## config.mk

```make
export PLATFORM = ihp-sg13g2
export DESIGN_NAME = pc_sequencer
export DESIGN_NICKNAME = d
export VERILOG_FILES = /design/src/rtl/pc_sequencer.sv
export SDC_FILE = /design/constraint.sdc
export NUM_CORES = 1
export LEC_CHECK = 0
export ABC_AREA = 1
export BUFFER_PORTS_ARGS = -buffer_cell sg13g2_buf_2
export CORE_UTILIZATION = 45
export DETAILED_ROUTE_END_ITERATION = 6
export GPL_ROUTABILITY_DRIVEN = 0
export PLACE_DENSITY_LB_ADDON = 0.3
export SLEW_MARGIN = 10
export SYNTH_ARGS = -nofsm -noshare
export SYNTH_HDL_FRONTEND = slang
export SYNTH_SLANG_ARGS = --single-unit
```

## constraint.sdc

```tcl
create_clock -name clk -period 2.85 [get_ports clk]
set_input_delay 0.855 -clock clk [delete_from_list [all_inputs] [get_ports clk]]
set_output_delay 0.855 -clock clk [all_outputs]
set_load 0.03 [all_outputs]
```

## src/rtl/pc_sequencer.sv

```systemverilog
// Program-counter sequencer: sequential stepping plus a request/wait handshake
// with an external jump-target unit for j, jal and jr.
module pc_sequencer #(
  parameter logic [31:0] RESET_PC = 32'h0000_0000,
  parameter int          TIMEOUT  = 16
) (
  input  logic        clk,
  input  logic        rst,
  input  logic        step,
  input  logic        jump,
  input  logic [3:0]  path_index,
  input  logic [25:0] addr,
  input  logic [31:0] reg_addr,
  output logic        jmp_en,
  output logic [31:0] jmp_pc_o,
  output logic [25:0] jmp_addr_o,
  output logic [3:0]  jmp_path_o,
  output logic [31:0] jmp_reg_o,
  input  logic        jmp_done,
  input  logic [31:0] jmp_target,
  output logic [31:0] pc,
  output logic        pc_valid,
  output logic        busy,
  output logic        link_we,
  output logic [31:0] link_data,
  output logic        timeout_err,
  output logic        align_err,
  output logic [1:0]  fsm_state
);

  // Handshake: jmp_en is a one-cycle strobe issued in REQ; jmp_done is a level
  // from the jump-target unit, honoured in any WAIT cycle (even if already high
  // before the request), with jmp_target sampled in the same cycle.

  typedef enum logic [1:0] {
    IDLE   = 2'd0,
    REQ    = 2'd1,
    WAIT   = 2'd2,
    UPDATE = 2'd3
  } state_t;

  localparam logic [3:0] PATH_J   = 4'd5;
  localparam logic [3:0] PATH_JAL = 4'd6;
  localparam logic [3:0] PATH_JR  = 4'd8;
  localparam logic [7:0] LAST_CNT = 8'(TIMEOUT - 1);

  state_t      state;
  logic [7:0]  wait_cnt;
  logic [31:0] target;
  logic        qualify;
  logic [31:0] ret_addr;

  assign qualify   = jump && (path_index == PATH_J || path_index == PATH_JAL ||
                              path_index == PATH_JR);
  assign ret_addr  = jmp_pc_o + 32'd4;
  assign pc_valid  = (state == IDLE);
  assign busy      = (state != IDLE);
  assign fsm_state = state;

  always_ff @(posedge clk) begin
    if (rst) begin
      state       <= IDLE;
      pc          <= RESET_PC;
      jmp_en      <= 1'b0;
      link_we     <= 1'b0;
      timeout_err <= 1'b0;
      align_err   <= 1'b0;
      wait_cnt    <= 8'd0;
      target      <= 32'd0;
      jmp_pc_o    <= 32'd0;
      jmp_addr_o  <= 26'd0;
      jmp_path_o  <= 4'd0;
      jmp_reg_o   <= 32'd0;
      link_data   <= 32'd0;
    end else begin
      jmp_en  <= 1'b0;
      link_we <= 1'b0;
      case (state)
        IDLE: begin
          if (step) begin
            if (qualify) begin
              jmp_pc_o   <= pc;
              jmp_addr_o <= addr;
              jmp_path_o <= path_index;
              jmp_reg_o  <= reg_addr;
              jmp_en     <= 1'b1;
              state      <= REQ;
            end else begin
              pc <= pc + 32'd4;
            end
          end
        end
        REQ: begin
          wait_cnt <= 8'd0;
          state    <= WAIT;
        end
        WAIT: begin
          if (jmp_done || wait_cnt == LAST_CNT) begin
            // An abandoned request falls through to the next sequential pc.
            target <= jmp_done ? jmp_target : ret_addr;
            if (!jmp_done) timeout_err <= 1'b1;
            if (jmp_path_o == PATH_JAL) begin
              link_we   <= 1'b1;
              link_data <= ret_addr;
            end
            state <= UPDATE;
          end else begin
            wait_cnt <= wait_cnt + 8'd1;
          end
        end
        UPDATE: begin
          pc <= {target[31:2], 2'b00};
          if (target[1:0] != 2'b00) align_err <= 1'b1;
          state <= IDLE;
        end
        default: state <= IDLE;
      endcase
    end
  end

endmodule

```

# Word level (Yosys, flattened, before mapping)
# Index checks and enable logic that the tools add are counted.
# totals
reg_bits	204
output_inout_bits	166
wordCells	65
in_bits	99
# op_classes
n_bitwise	5
eq_ne	13
n_reduce_logical	19
muxes	12
add_sub_neg	3
# op_table
operator	n
32-bit 2-to-1 mux	3
32-bit by 3-bit adder with 32-bit output, second input constant	2
32-bit case mux with 2 select lines	1
8-bit case mux with 2 select lines	1
3-bit AND reduction	5
4-bit by 3-bit equality test with 1-bit output, second input constant	3
8-bit by 1-bit adder with 8-bit output, second input constant	1
8-bit by 4-bit equality test with 1-bit output, second input constant	1
8-bit 2-to-1 mux	1
2-bit != test, second input constant	4
2-bit case mux with 4 select lines	1
2-bit nonzero test	4
2-bit 2-to-1 mux	3
2-bit AND reduction	3
3-bit OR reduction	2
1-bit inverter	5
2-bit equality test, second input constant	2
4-bit equality test, second input constant	1
1-bit logical OR	3
2-bit by 1-bit equality test with 1-bit output, second input constant	1
2-bit logical NOT	1
1-bit 2-to-1 mux	2
2-bit by 1-bit != test with 1-bit output, second input constant	1
1-bit logical AND	1

# Depth between registers and ports, before layout
# Gate-level depths: netlist (run 1).
# depth
word_depth	7
depth_mapped	22
mapped_depth_nobuf	22

# Worst setup path before layout (run 1)
# No wires, ideal clock.
# synth_timing
path_type	flip-flop to flip-flop
from	register jmp_pc_o[2]
to	register target[30]
slack_ps	283
synth_period_minus_slack_ps	2567
setup_ps	126
arrival_ps	2441
required_time_ps	2724
n_path_buf	2
stages_incl_launch_ff	18
cell_sequence	dfrbpq_1 -> buf_8 -> nand3_1 -> nor3_2 -> nand4_1 -> nor3_2 -> nand4_1 -> nor3_2 -> nand4_1 -> nor3_2 -> nand4_1 -> buf_4 -> nor3_2 -> nand3_1 -> nand2_1 -> nand2_2 -> nand2b_2 -> a21oi_2
# synth_between
elab_chain_cells	2
# synth_lines
element	line	source
start: declaration	15	output logic [31:0] jmp_pc_o,
start signal: assignment	82	jmp_pc_o <= pc;
32-bit by 3-bit adder with 32-bit output	55	assign ret_addr = jmp_pc_o + 32'd4;
32-bit 2-to-1 mux	100	target <= jmp_done ? jmp_target : ret_addr;
end signal: assignment	100	
end: declaration	49	logic [31:0] target;
# No other way between the ends.
# A chain may end at the register's enable or synchronous reset.

# Worst setup path in the final report (run 1)
# layout_timing
from	register jmp_pc_o[4]
to	register target[26]
# Same word-level chain as after synthesis.

==> qor.txt, run 1 <==
Fraction of layout cells with a size suffix above 1 -> 20.88%
Remaining antenna violation count -> 0
Violated checks -> max-fanout violations
Fin crit share -> 95.95%
Skew final -> 0.006040 ns
Worst VDD drop -> 8082 uV
Synth unique cells -> 30
Worst Hold Class -> register to register
CTS max path bufs -> 3
Global-route track usage on Metal4 -> 0%
Hold depth -> 2
Clk slew on worst S/H paths -> 0.03 ns
Die width -> 229.8 um
Die area -> 52810 sq um
Num CTS Buffers -> 49
# hold bufs at CTS -> 0
Synth Cell Area -> 17080 sq um
R2R Path End -> target[26]
Setup crit start kind -> register
Remaining Overflow, GRT -> 0
Placement Rows -> 51
PnR worst setup slack -> 0.1155 ns
Fmax achieved -> 365.7 MHz
Headroom to the max-slew limit -> 80.94%
GR peak layer -> Metal2
Largest net degree at the start of global routing -> 17
Total wire length -> 40490 um
CTS tree -> built
Reg2reg start -> jmp_pc_o[4]
Worst Path Arrival -> 2.98 ns
Yosys reg bits -> 198
Most area-consuming cells after synthesis -> dfrbpq_1 57%, a21oi_1 11%, o21ai_1 8.7%
Overall global routing resource usage -> 9.878%
Vias -> 8731
CP Class -> register to register
Port bufs -> 258
Max-cap violations -> 0
Final Cell Area -> 22840 sq um
Origin of the worst min-delay path -> link_data[4]
Worst skew pair latency -> 0.38 ns
IO Pins -> 265
Global Route Metal2 Usage -> 23.44%
Avg Cell Area, Syn -> 15.90 sq um
Final setup fails -> 0
Drt first-iter violations -> 417
Worst setup EP type -> register
Area grow syn2layout -> 33.72%
Top FF cell, synth -> dfrbpq_1
Vias in the first global route -> 8926
Die height -> 229.8 um
Post-DP HPWL -> 32480 um
Final #Nets -> 1738
Sequential element share of the synthesized area -> 56.80%
Worst r2r path cells -> 21
Hold_ws -> 0.2882 ns
Synth top area share -> 56.80%
Cell Pwr Density -> 293.8 nW/um^2
Area post-placement -> 21150 sq um
CP Max Fanout -> 4
Drt first pass iters -> 5
Synth Warn # -> 1
Tapcells inserted -> 0
Lkg Pwr -> 1037 nW
R2r setup slk -> 0.12 ns
Core area -> 37480 sq um
Max-fanout violation count -> 1
N_diodes -> 0
Cell taking the most area after synthesis -> dfrbpq_1
Least-Margin Pin Slew -> 0.4779 ns
GRT Metal3 Usage -> 16.69%
Gate Count Post-Synth -> 1074
Hold path endpoint -> link_data[4]
First-pass GRT wire length -> 60360 um
Pins over their slew limit -> 0
Clk sink count -> 198
Avg WL per Cell -> 24.65 um
Via-to-Cell Ratio -> 5.314
Outcome -> complete, but fails checks
CTS Root Cell -> buf_8
Fin crit period -> 2.734 ns
Data required time of the worst path -> 3.09 ns
Number of remaining DRC errors -> 0
H-Tree Depth -> 5
Initial core utilization -> 45.57%
Initial antenna violation count -> 0
Hold Vio Cnt, Final -> 0
DP Worst Slack -> -0.1876 ns
per-layer routing:
layer   routed length [um]  up-vias
Metal5                  15        -
Metal2               20580     3884
Metal3               18970      161
Metal4                 931        2
Metal1                   -     4684
how the worst max path moves through the flow:
stage / slack, ns / end / cells past startpoint / startpoint
floorplan: 0.28 / target[30] / 17 / jmp_pc_o[2]
global placement: -0.02 / target[31] / 15 / jmp_pc_o[4]
detailed placement: -0.19 / target[31] / 15 / jmp_pc_o[4]
CTS: 0.04 / target[31] / 16 / jmp_pc_o[4]
global route: -0.08 / target[26] / 21 / jmp_pc_o[4]
finish: 0.12 / target[26] / 21 / jmp_pc_o[4]
what timing repair did:
action,in CTS,in global routing
pin swaps,3,6
gates resized for setup,0,4
setup buffers,5,12
endpoints found under the setup margin,8,18
report_power, final:
group	switching, mW	total [mW]	internal [mW]
clock network	0.847	2.52	1.67
logic	0.224	0.332	0.107
registers	0.0254	3.86	3.83
through the flow:
| stage | total power [mW] | setup TNS, ns | utilization [%] | cells |
|---|---|---|---|---|
| 2_1_floorplan | 4.069 | 0 | - | 1276 |
| 3_3_place_gp | 4.210 | -0.03210 | 56.42 | 1571 |
| 3_5_place_dp | 4.215 | -0.7658 | 56.42 | 1571 |
| 4_1_cts | 6.730 | 0 | 60.63 | 1631 |
| 5_1_grt | 6.880 | -0.2532 | 60.93 | 1643 |
| 6_report | 6.708 | 0 | 60.93 | 1643 |
cells by family (layout without fill, tap and decap cells):
logic type / Yosys count / in the layout / synth area share, %
xor gates and xnor gates: 23 / 23 / 1.955
AOI/OAI and AO/OA: 414 / 414 / 22.48
and+or+nand+nor: 209 / 209 / 10.44
other: 2 / 204 / 0.08500
buffers and inverters: 228 / 595 / 8.235
DFF: 198 / 198 / 56.80
cell type report:
class | instances | area, sq um
repair buffers | 387 | 3315
clock buffers | 49 | 1504
flip-flops and latches | 198 | 9700
clock inverters | 6 | 32.66
fillers | 2014 | 14640
tie cells | 204 | 1481
inverters | 153 | 832.8
multi-input cells | 646 | 5971
synth_stat cells, types with 10 or more instances:
master      n
dfrbpq_1  198
xnor2_1    20
inv_1     153
nand2_1    77
o21ai_1   163
buf_1      70
nor2_1     43
nor3_1     10
nand3_1    32
a21oi_1   216
a22oi_1    29
worst max-delay path, stage by stage, from the launching register on:
cell and delay [ns]:
dfrbpq_1 0.21, nand3_1 0.09, buf_4 0.10, nor3_2 0.14, nand4_1 0.13, buf_2 0.12
nor3_2 0.15, nand4_1 0.14, buf_2 0.12, nor3_2 0.14, nand4_1 0.17, buf_2 0.13
nor3_2 0.12, buf_1 0.14, nand2_1 0.10, nor2_1 0.11, nand2_1 0.11, nor2_1 0.08
o21ai_1 0.09, a21oi_1 0.10, o21ai_1 0.06, a21oi_1 0.08
state kept, by name, summed over array words and instances, names as in the netlist:
| signal | count |
|---|---|
| link_we | 1 |
| jmp_addr_o | 26 |
| link_data | 30 |
| wait_cnt | 8 |
| fsm_state | 2 |
| jmp_path_o | 4 |
| align_err | 1 |
| jmp_pc_o | 30 |
| jmp_en | 1 |
| timeout_err | 1 |
| jmp_reg_o | 32 |
| target | 32 |
| pc | 30 |
cells in the final DEF, fill, tap and decap left out, drive strengths merged:
| cell | count |
|---|---|
| dfrbpq | 198 |
| and3 | 1 |
| a221oi | 3 |
| a22oi | 29 |
| tielo | 6 |
| buf | 436 |
| o21ai | 163 |
| nand3 | 32 |
| nand2b | 7 |
| nor3 | 18 |
| nor2b | 8 |
| nand4 | 8 |
| xnor2 | 20 |
| inv | 159 |
| nand2 | 85 |
| a21o | 1 |
| nor4 | 2 |
| tiehi | 198 |
| xor2 | 3 |
| and2 | 2 |
| nor2 | 46 |
| a21oi | 218 |
No activity file was read; power rests on OpenSTA's default activity.
==> run 2, diff against run 1 <==
--- a/config.mk
+++ b/config.mk
@@ -11,6 +11,7 @@
 export DETAILED_ROUTE_END_ITERATION = 6
 export GPL_ROUTABILITY_DRIVEN = 0
 export PLACE_DENSITY_LB_ADDON = 0.3
+export RECOVER_POWER = 50
 export SLEW_MARGIN = 10
 export SYNTH_ARGS = -nofsm -noshare
 export SYNTH_HDL_FRONTEND = slang
==> constraint.sdc (replaced) <==
create_clock -name clk -period 3.1 [get_ports clk]
set_input_delay 0.93 -clock clk [delete_from_list [all_inputs] [get_ports clk]]
set_output_delay 0.93 -clock clk [all_outputs]
set_load 0.03 [all_outputs]
==> qor.txt, run 2 (synthesized netlist as in run 1, its figures left out) <==
Final cell utilization of the core -> 59.82% (-1.1 points)
DP Worst Slack -> 0.05129 ns (+0.2389 ns)
Metal4 WL -> 629 um (-32%)
Max-fanout violation count -> 1 (unchanged)
Num CTS Buffers -> 49 (unchanged)
Worst VDD drop -> 4799 uV (-41%)
Worst Hold Class -> register to register
Worst setup EP type -> register
Setup crit start kind -> register
Hold Vio Cnt, Final -> 0 (unchanged)
Pins over their slew limit -> 0 (unchanged)
Clock Power Share -> 37.6% (about the same)
Register area -> 9700 sq um (unchanged)
CP Class -> register to register
H-Tree Depth -> 5 (unchanged)
Port bufs -> 258 (unchanged)
PnR worst setup slack -> 0.2863 ns (+0.1707 ns)
CP top delay family -> simple AND/OR/NAND/NOR gates
Vias -> 8657 (-0.85%)
Seq pwr share -> 57.6% (about the same)
Total wire length -> 39740 um (-1.9%)
Worst r2r path cells -> 22 (+4.8%)
CP bufs+invs -> 1 (-4)
Remaining Overflow, GRT -> 0 (unchanged)
First-pass GRT wire length -> 59540 um (-1.4%)
Remaining antenna violation count -> 0 (unchanged)
CTS tree -> built
# fillers -> 2082 (+3.4%)
Tapcells inserted -> 0 (unchanged)
Least-Margin Pin Slew -> 0.4307 ns (-0.04718 ns)
Final Cell Area -> 22420 sq um (-1.8%)
Final setup fails -> 0 (unchanged)
Pint -> 5.146 mW (-8.3%)
Most common cell after layout, fill and taps aside -> buf_1
IO Pins -> 265 (unchanged)
Fin crit period -> 2.814 ns (+0.07926 ns)
Violated checks -> max-fanout violations
Final total power -> 6.150 mW (-8.3%)
Overall global routing resource usage -> 9.802% (-0.075 points)
Die width -> 229.8 um (unchanged)
Worst Setup EP -> pc[30]
Multi-input combinational cell area -> 5957 sq um (-0.24%)
Max-cap violations -> 0 (unchanged)
Routed Metal3 length -> 19000 um (+0.21%)
Gate power share -> 4.8% (about the same)
Switching part of the total -> 16.30% (-0.057 points)
WL Metal2 -> 20110 um (-2.3%)
Data required time of the worst path -> 3.35 ns (+0.26 ns)
Headroom to the max-slew limit -> 82.82% (+1.9 points)
CP Max Fanout -> 5 (+1)
Worst skew pair latency -> 0.37 ns (about the same)
Largest registers -> jmp_reg_o: 32 flops, target: 32 flops
Most used cell, CP -> nand2_2
Critical path's largest stage delay -> 0.26 ns (+0.05 ns)
Area post-placement -> 21090 sq um (-0.28%)
Area grow syn2layout -> 31.27%
Fraction of layout cells with a size suffix above 1 -> 11.44% (-9.4 points)
Initial core utilization -> 45.57% (unchanged)
CTS max path bufs -> 3 (unchanged)
Post-DP HPWL -> 32290 um (-0.61%)
Outcome -> complete, but fails checks
Clk sink count -> 198 (unchanged)
Die area -> 52810 sq um (unchanged)
Fmax achieved -> 355.4 MHz (-2.8%)
Fin crit share -> 90.77% (-5.2 points)
Initial antenna violation count -> 0 (unchanged)
Drt first pass iters -> 4 (-1)
Via-to-Cell Ratio -> 5.324 (+0.19%)
N_diodes -> 0 (unchanged)
Critical-path top delay cell -> nand4_1
Sw Pwr -> 1.002 mW (-8.6%)
WP depth -> 22 (+4.8%)
Placement Rows -> 51 (unchanged)
Final #Nets -> 1721 (-0.98%)
CTS Root Cell -> buf_8
Drt first-iter violations -> 437 (+4.8%)
Core area -> 37480 sq um (unchanged)
R2r setup slk -> 0.29 ns (+0.17 ns)
# hold bufs at CTS -> 0 (unchanged)
Clk slew on worst S/H paths -> 0.03 ns (about the same)
CP cell instances -> nand2_2 > nor2_1 > nand2_1 > nor2_1 > nand2_2 > nor2_2 > nand2_2 > nor3_2 > nand2_2 > nor2_2 > nand2_2 > nor3_2 > nand4_1 > nor3_2 > nand4_1 > buf_4 > nor2_1 > nand2_2 > nor2_2 > nand2b_1 > o21ai_1 > a21oi_1
Vias in the first global route -> 8853 (-0.82%)
Avg WL per Cell -> 24.44 um (-0.83%)
Sum Neg Setup Slack -> 0 ns (unchanged)
Number of remaining DRC errors -> 0 (unchanged)
Skew final -> 0.006637 ns (+0.0005973 ns)
Die height -> 229.8 um (unchanged)
Largest net degree at the start of global routing -> 17 (unchanged)
Worst Path Arrival -> 3.06 ns (+0.08 ns)
Lkg Pwr -> 1040 nW (+0.32%)
Reg2reg start -> pc[2]
Most frequent cells in the layout -> 255 x buf_1, 216 x a21oi_1, 198 x dfrbpq_1, 198 x tiehi, 163 x o21ai_1
R2R Path End -> pc[30]
Worst Setup SP -> pc[2]
Cell Pwr Density -> 274.3 nW/um^2 (-6.6%)
[run 2: cell count changes in the layout (fill, tap and decap cells not counted), sizes merged]
cell,previous run,this run
buf,436,419
[run 2: layout make-up]
cell class,instances,area share [%]
Multi-Input combinational cell,646,26.57
Sequential cell,198,43.27
Tie cell,204,6.605
Timing Repair Buffer,370,12.98
Clock inverter,6,0.1457
Clock buffer,49,6.710
Inverter,153,3.715
[run 2: how the worst min path moves through the flow]
stage	slack, ns	end	depth (start not counted)	start
global placement	0.28	link_data[4]	2	link_data[4]
detailed placement	0.28	wait_cnt[7]	1	wait_cnt[7]
global route	0.30	wait_cnt[7]	1	wait_cnt[7]
CTS	0.29	wait_cnt[7]	1	wait_cnt[7]
finish	0.28	link_data[7]	2	link_data[7]
floorplan	0.26	wait_cnt[7]	1	wait_cnt[7]
[run 2: power by group through the flow]
| stage | Clock (mW) | Combinational (mW) | Sequential, mW |
|---|---|---|---|
| 2_1_floorplan | 0 | 0.132 | 3.61 |
| 3_3_place_gp | 0 | 0.292 | 3.58 |
| 3_5_place_dp | 0 | 0.296 | 3.58 |
| 4_1_cts | 2.34 | 0.296 | 3.54 |
| 5_1_grt | 2.45 | 0.324 | 3.55 |
| 6_report | 2.31 | 0.293 | 3.54 |
[run 2: worst register-to-register path, stage by stage (launching register included)]
cell and delay, ns:
dfrbpq_1 0.23, nand2_2 0.09, nor2_1 0.11, nand2_1 0.11
nor2_1 0.14, nand2_2 0.09, nor2_2 0.08, nand2_2 0.08
nor3_2 0.10, nand2_2 0.09, nor2_2 0.08, nand2_2 0.08
nor3_2 0.14, nand4_1 0.26, nor3_2 0.17, nand4_1 0.16
buf_4 0.12, nor2_1 0.10, nand2_2 0.10, nor2_2 0.09
nand2b_1 0.09, o21ai_1 0.10, a21oi_1 0.07
[run 2: metal layers]
metal / up-vias / part of all wire [%] / track usage (%)
Metal1: 4646 / - / -
Metal4: 0 / 1.6 / 0
Metal2: 3884 / 51 / 23.06
Metal5: - / 0 / 0
Metal3: 127 / 48 / 16.71
[run 2: what timing repair did]
item,CTS,global route
endpoints found under the setup margin,0,17
resized for setup,0,0
setup buffers,0,6
[run 2: through the flow]
step,instances,hold slack [ns]
3_5_place_dp,1565,0.2790
2_1_floorplan,1276,0.2617
3_3_place_gp,1565,0.2795
6_report,1626,0.2850
5_1_grt,1626,0.3032
4_1_cts,1620,0.2896
==> run 3, diff against run 2 <==
--- a/config.mk
+++ b/config.mk
@@ -7,7 +7,7 @@
 export LEC_CHECK = 0
 export ABC_AREA = 1
 export BUFFER_PORTS_ARGS = -buffer_cell sg13g2_buf_2
-export CORE_UTILIZATION = 45
+export CORE_UTILIZATION = 25
 export DETAILED_ROUTE_END_ITERATION = 6
 export GPL_ROUTABILITY_DRIVEN = 0
 export PLACE_DENSITY_LB_ADDON = 0.3
==> constraint.sdc (replaced) <==
create_clock -name clk -period 3.1 [get_ports clk]
set_input_delay 0.465 -clock clk [delete_from_list [all_inputs] [get_ports clk]]
set_output_delay 0.465 -clock clk [all_outputs]
set_load 0.03 [all_outputs]
==> qor.txt, run 3 (synthesized netlist as in run 1, its figures left out) <==
Sw Pwr -> 1.056 mW (+5.3%)
Clock Power Share -> 38.1% (+0.5 points)
Area grow syn2layout -> 31.60%
Worst r2r path cells -> 19 (-14%)
Remaining Overflow, GRT -> 0 (unchanged)
Hold Vio Cnt, Final -> 0 (unchanged)
# hold bufs at CTS -> 0 (unchanged)
Largest registers -> jmp_reg_o: 32 flops, target: 32 flops
Sum Neg Setup Slack -> 0 ns (unchanged)
Worst setup EP type -> register
Total wire length -> 44880 um (+13%)
Via-to-Cell Ratio -> 5.319 (-0.10%)
CP Max Fanout -> 5 (unchanged)
Remaining antenna violation count -> 0 (unchanged)
H-Tree Depth -> 5 (unchanged)
Data required time of the worst path -> 3.35 ns (about the same)
Final #Nets -> 1730 (+0.52%)
Cell Pwr Density -> 276.2 nW/um^2 (+0.67%)
CTS max path bufs -> 3 (unchanged)
Vias in the first global route -> 9062 (+2.4%)
Lkg Pwr -> 2852 nW (+170%)
Worst skew pair latency -> 0.39 ns (+0.02 ns)
CP Class -> register to register
Headroom to the max-slew limit -> 85.63% (+2.8 points)
Die area -> 87830 sq um (+66%)
Num CTS Buffers -> 49 (unchanged)
Least-Margin Pin Slew -> 0.3602 ns (-0.07046 ns)
Number of remaining DRC errors -> 0 (unchanged)
Seq pwr share -> 57.1% (-0.5 points)
R2R Path End -> target[31]
Setup crit start kind -> register
Post-DP HPWL -> 36200 um (+12%)
Overall global routing resource usage -> 6.649% (-3.2 points)
Max-fanout violation count -> 1 (unchanged)
Core area -> 66990 sq um (+79%)
Tapcells inserted -> 0 (unchanged)
Die height -> 296.4 um (+29%)
Non-Filler Instances -> 1635 (+0.55%)
Placed cells -> 1567 (+0.13%)
R2r setup slk -> 0.32 ns (+0.03 ns)
Most common cell after layout, fill and taps aside -> buf_1
Fmax achieved -> 359.2 MHz (+1.1%)
Hold path endpoint -> jmp_path_o[3]
Hold depth -> 2 (unchanged)
CTS tree -> built
N_diodes -> 0 (unchanged)
Pins over their slew limit -> 0 (unchanged)
Worst VDD drop -> 4219 uV (-12%)
First-pass GRT wire length -> 66230 um (+11%)
Largest net degree at the start of global routing -> 17 (unchanged)
Initial core utilization -> 25.49% (-20 points)
Clk sink count -> 198 (unchanged)
Fraction of layout cells with a size suffix above 1 -> 11.07% (-0.37 points)
Port bufs -> 258 (unchanged)
Drt first pass iters -> 4 (unchanged)
Vias -> 8696 (+0.45%)
Outcome -> complete, but fails checks
Worst Path Arrival -> 3.04 ns (-0.02 ns)
Violated checks -> max-fanout violations
Worst Hold Class -> input port to register
CTS Root Cell -> buf_8
Origin of the worst min-delay path -> rst
Fin crit period -> 2.784 ns (-0.03012 ns)
Final setup fails -> 0 (unchanged)
Fin crit share -> 89.79% (-0.97 points)
Initial antenna violation count -> 0 (unchanged)
IO Pins -> 265 (unchanged)
Gate power share -> 4.8% (about the same)
Die width -> 296.4 um (+29%)
Drt first-iter violations -> 304 (-30%)
Reg2reg start -> jmp_pc_o[3]
Pint -> 5.148 mW (about the same)
Max-cap violations -> 0 (unchanged)
Switching part of the total -> 17.01% (+0.71 points)
Most frequent cells in the layout -> 269 x buf_1, 216 x a21oi_1, 198 x dfrbpq_1, 198 x tiehi, 163 x o21ai_1
# fillers -> 4522 (+120%)
Placement Rows -> 68 (+33%)
Clk slew on worst S/H paths -> 0.03 ns (about the same)
Skew final -> 0.009051 ns (+0.002414 ns)
Avg WL per Cell -> 27.45 um (+12%)
## run 3: how the worst max path moves through the flow
stage                start  cells after the start          to
3_3_place_gp   jmp_pc_o[3]                     15  target[31]
4_1_cts        jmp_pc_o[3]                     16  target[31]
5_1_grt        jmp_pc_o[3]                     19  target[31]
2_1_floorplan  jmp_pc_o[2]                     17  target[30]
3_5_place_dp   jmp_pc_o[3]                     15  target[31]
6_report       jmp_pc_o[3]                     19  target[31]
## run 3: power by group through the flow
| stage | logic [mW] | registers [mW] | clock network (mW) |
|---|---|---|---|
| global route | 0.332 | 3.55 | 2.54 |
| detailed placement | 0.303 | 3.58 | 0 |
| CTS | 0.304 | 3.54 | 2.42 |
| global placement | 0.302 | 3.58 | 0 |
| finish | 0.296 | 3.54 | 2.37 |
| floorplan | 0.132 | 3.61 | 0 |
## run 3: per-stage QoR
stage | utilization [%] | power (mW) | cell area [sq um] | hold slack, ns | worst slack, ns
finish | 33.54 | 6.207 | 22470 | 0.2372 | 0.3164
global route | 33.54 | 6.414 | 22470 | 0.1923 | -0.03493
CTS | 33.85 | 6.272 | 22670 | 0.2084 | 0.1271
detailed placement | 31.52 | 3.881 | 21120 | 0.2856 | -0.005580
global placement | 31.52 | 3.878 | 21120 | 0.2826 | 0.04302
floorplan | - | 3.741 | 18540 | 0.2617 | 0.5329
## run 3: what timing repair did
action / 4_1_cts / 5_1_grt
pin swaps: 1 / 6
setup endpoints to repair: 2 / 16
gates resized for setup: 0 / 0
gates cloned: 0 / 0
setup buffers: 2 / 11
endpoints found under the hold margin: 0 / 0
## run 3: layout make-up
cell class | count | area [sq um] | area share [%]
Clock inverter | 6 | 32.66 | 0.1453
Tie cell | 204 | 1481 | 6.588
Timing Repair Buffer | 379 | 2967 | 13.20
Multi-Input combinational cell | 646 | 5957 | 26.51
Sequential cell | 198 | 9700 | 43.16
Inverter | 153 | 832.8 | 3.706
Clock buffer | 49 | 1504 | 6.693
## run 3: routing by layer
metal / routed length, um / share of wire, % / global-route usage, %
Metal4: 765 / 1.7 / 0.1017
Metal2: 21160 / 47 / 14.37
Metal3: 22910 / 51 / 12.27
Metal5: 38 / 0.085 / 0
## run 3: worst max-delay path, cell delays in order, from the launching register on
cell and delay [ns]:
dfrbpq_1 0.23, nand3_1 0.17, nor3_2 0.19, nand4_1 0.15, buf_4 0.11, nor3_2 0.14, nand4_1 0.14, buf_2 0.12
nor3_2 0.14, nand4_1 0.15, buf_2 0.11, nor3_2 0.15, nand4_1 0.15, buf_2 0.11, nor3_2 0.18, nand3_1 0.16
nand2_2 0.06, nand3_1 0.08, nand2_1 0.06, a21oi_2 0.05
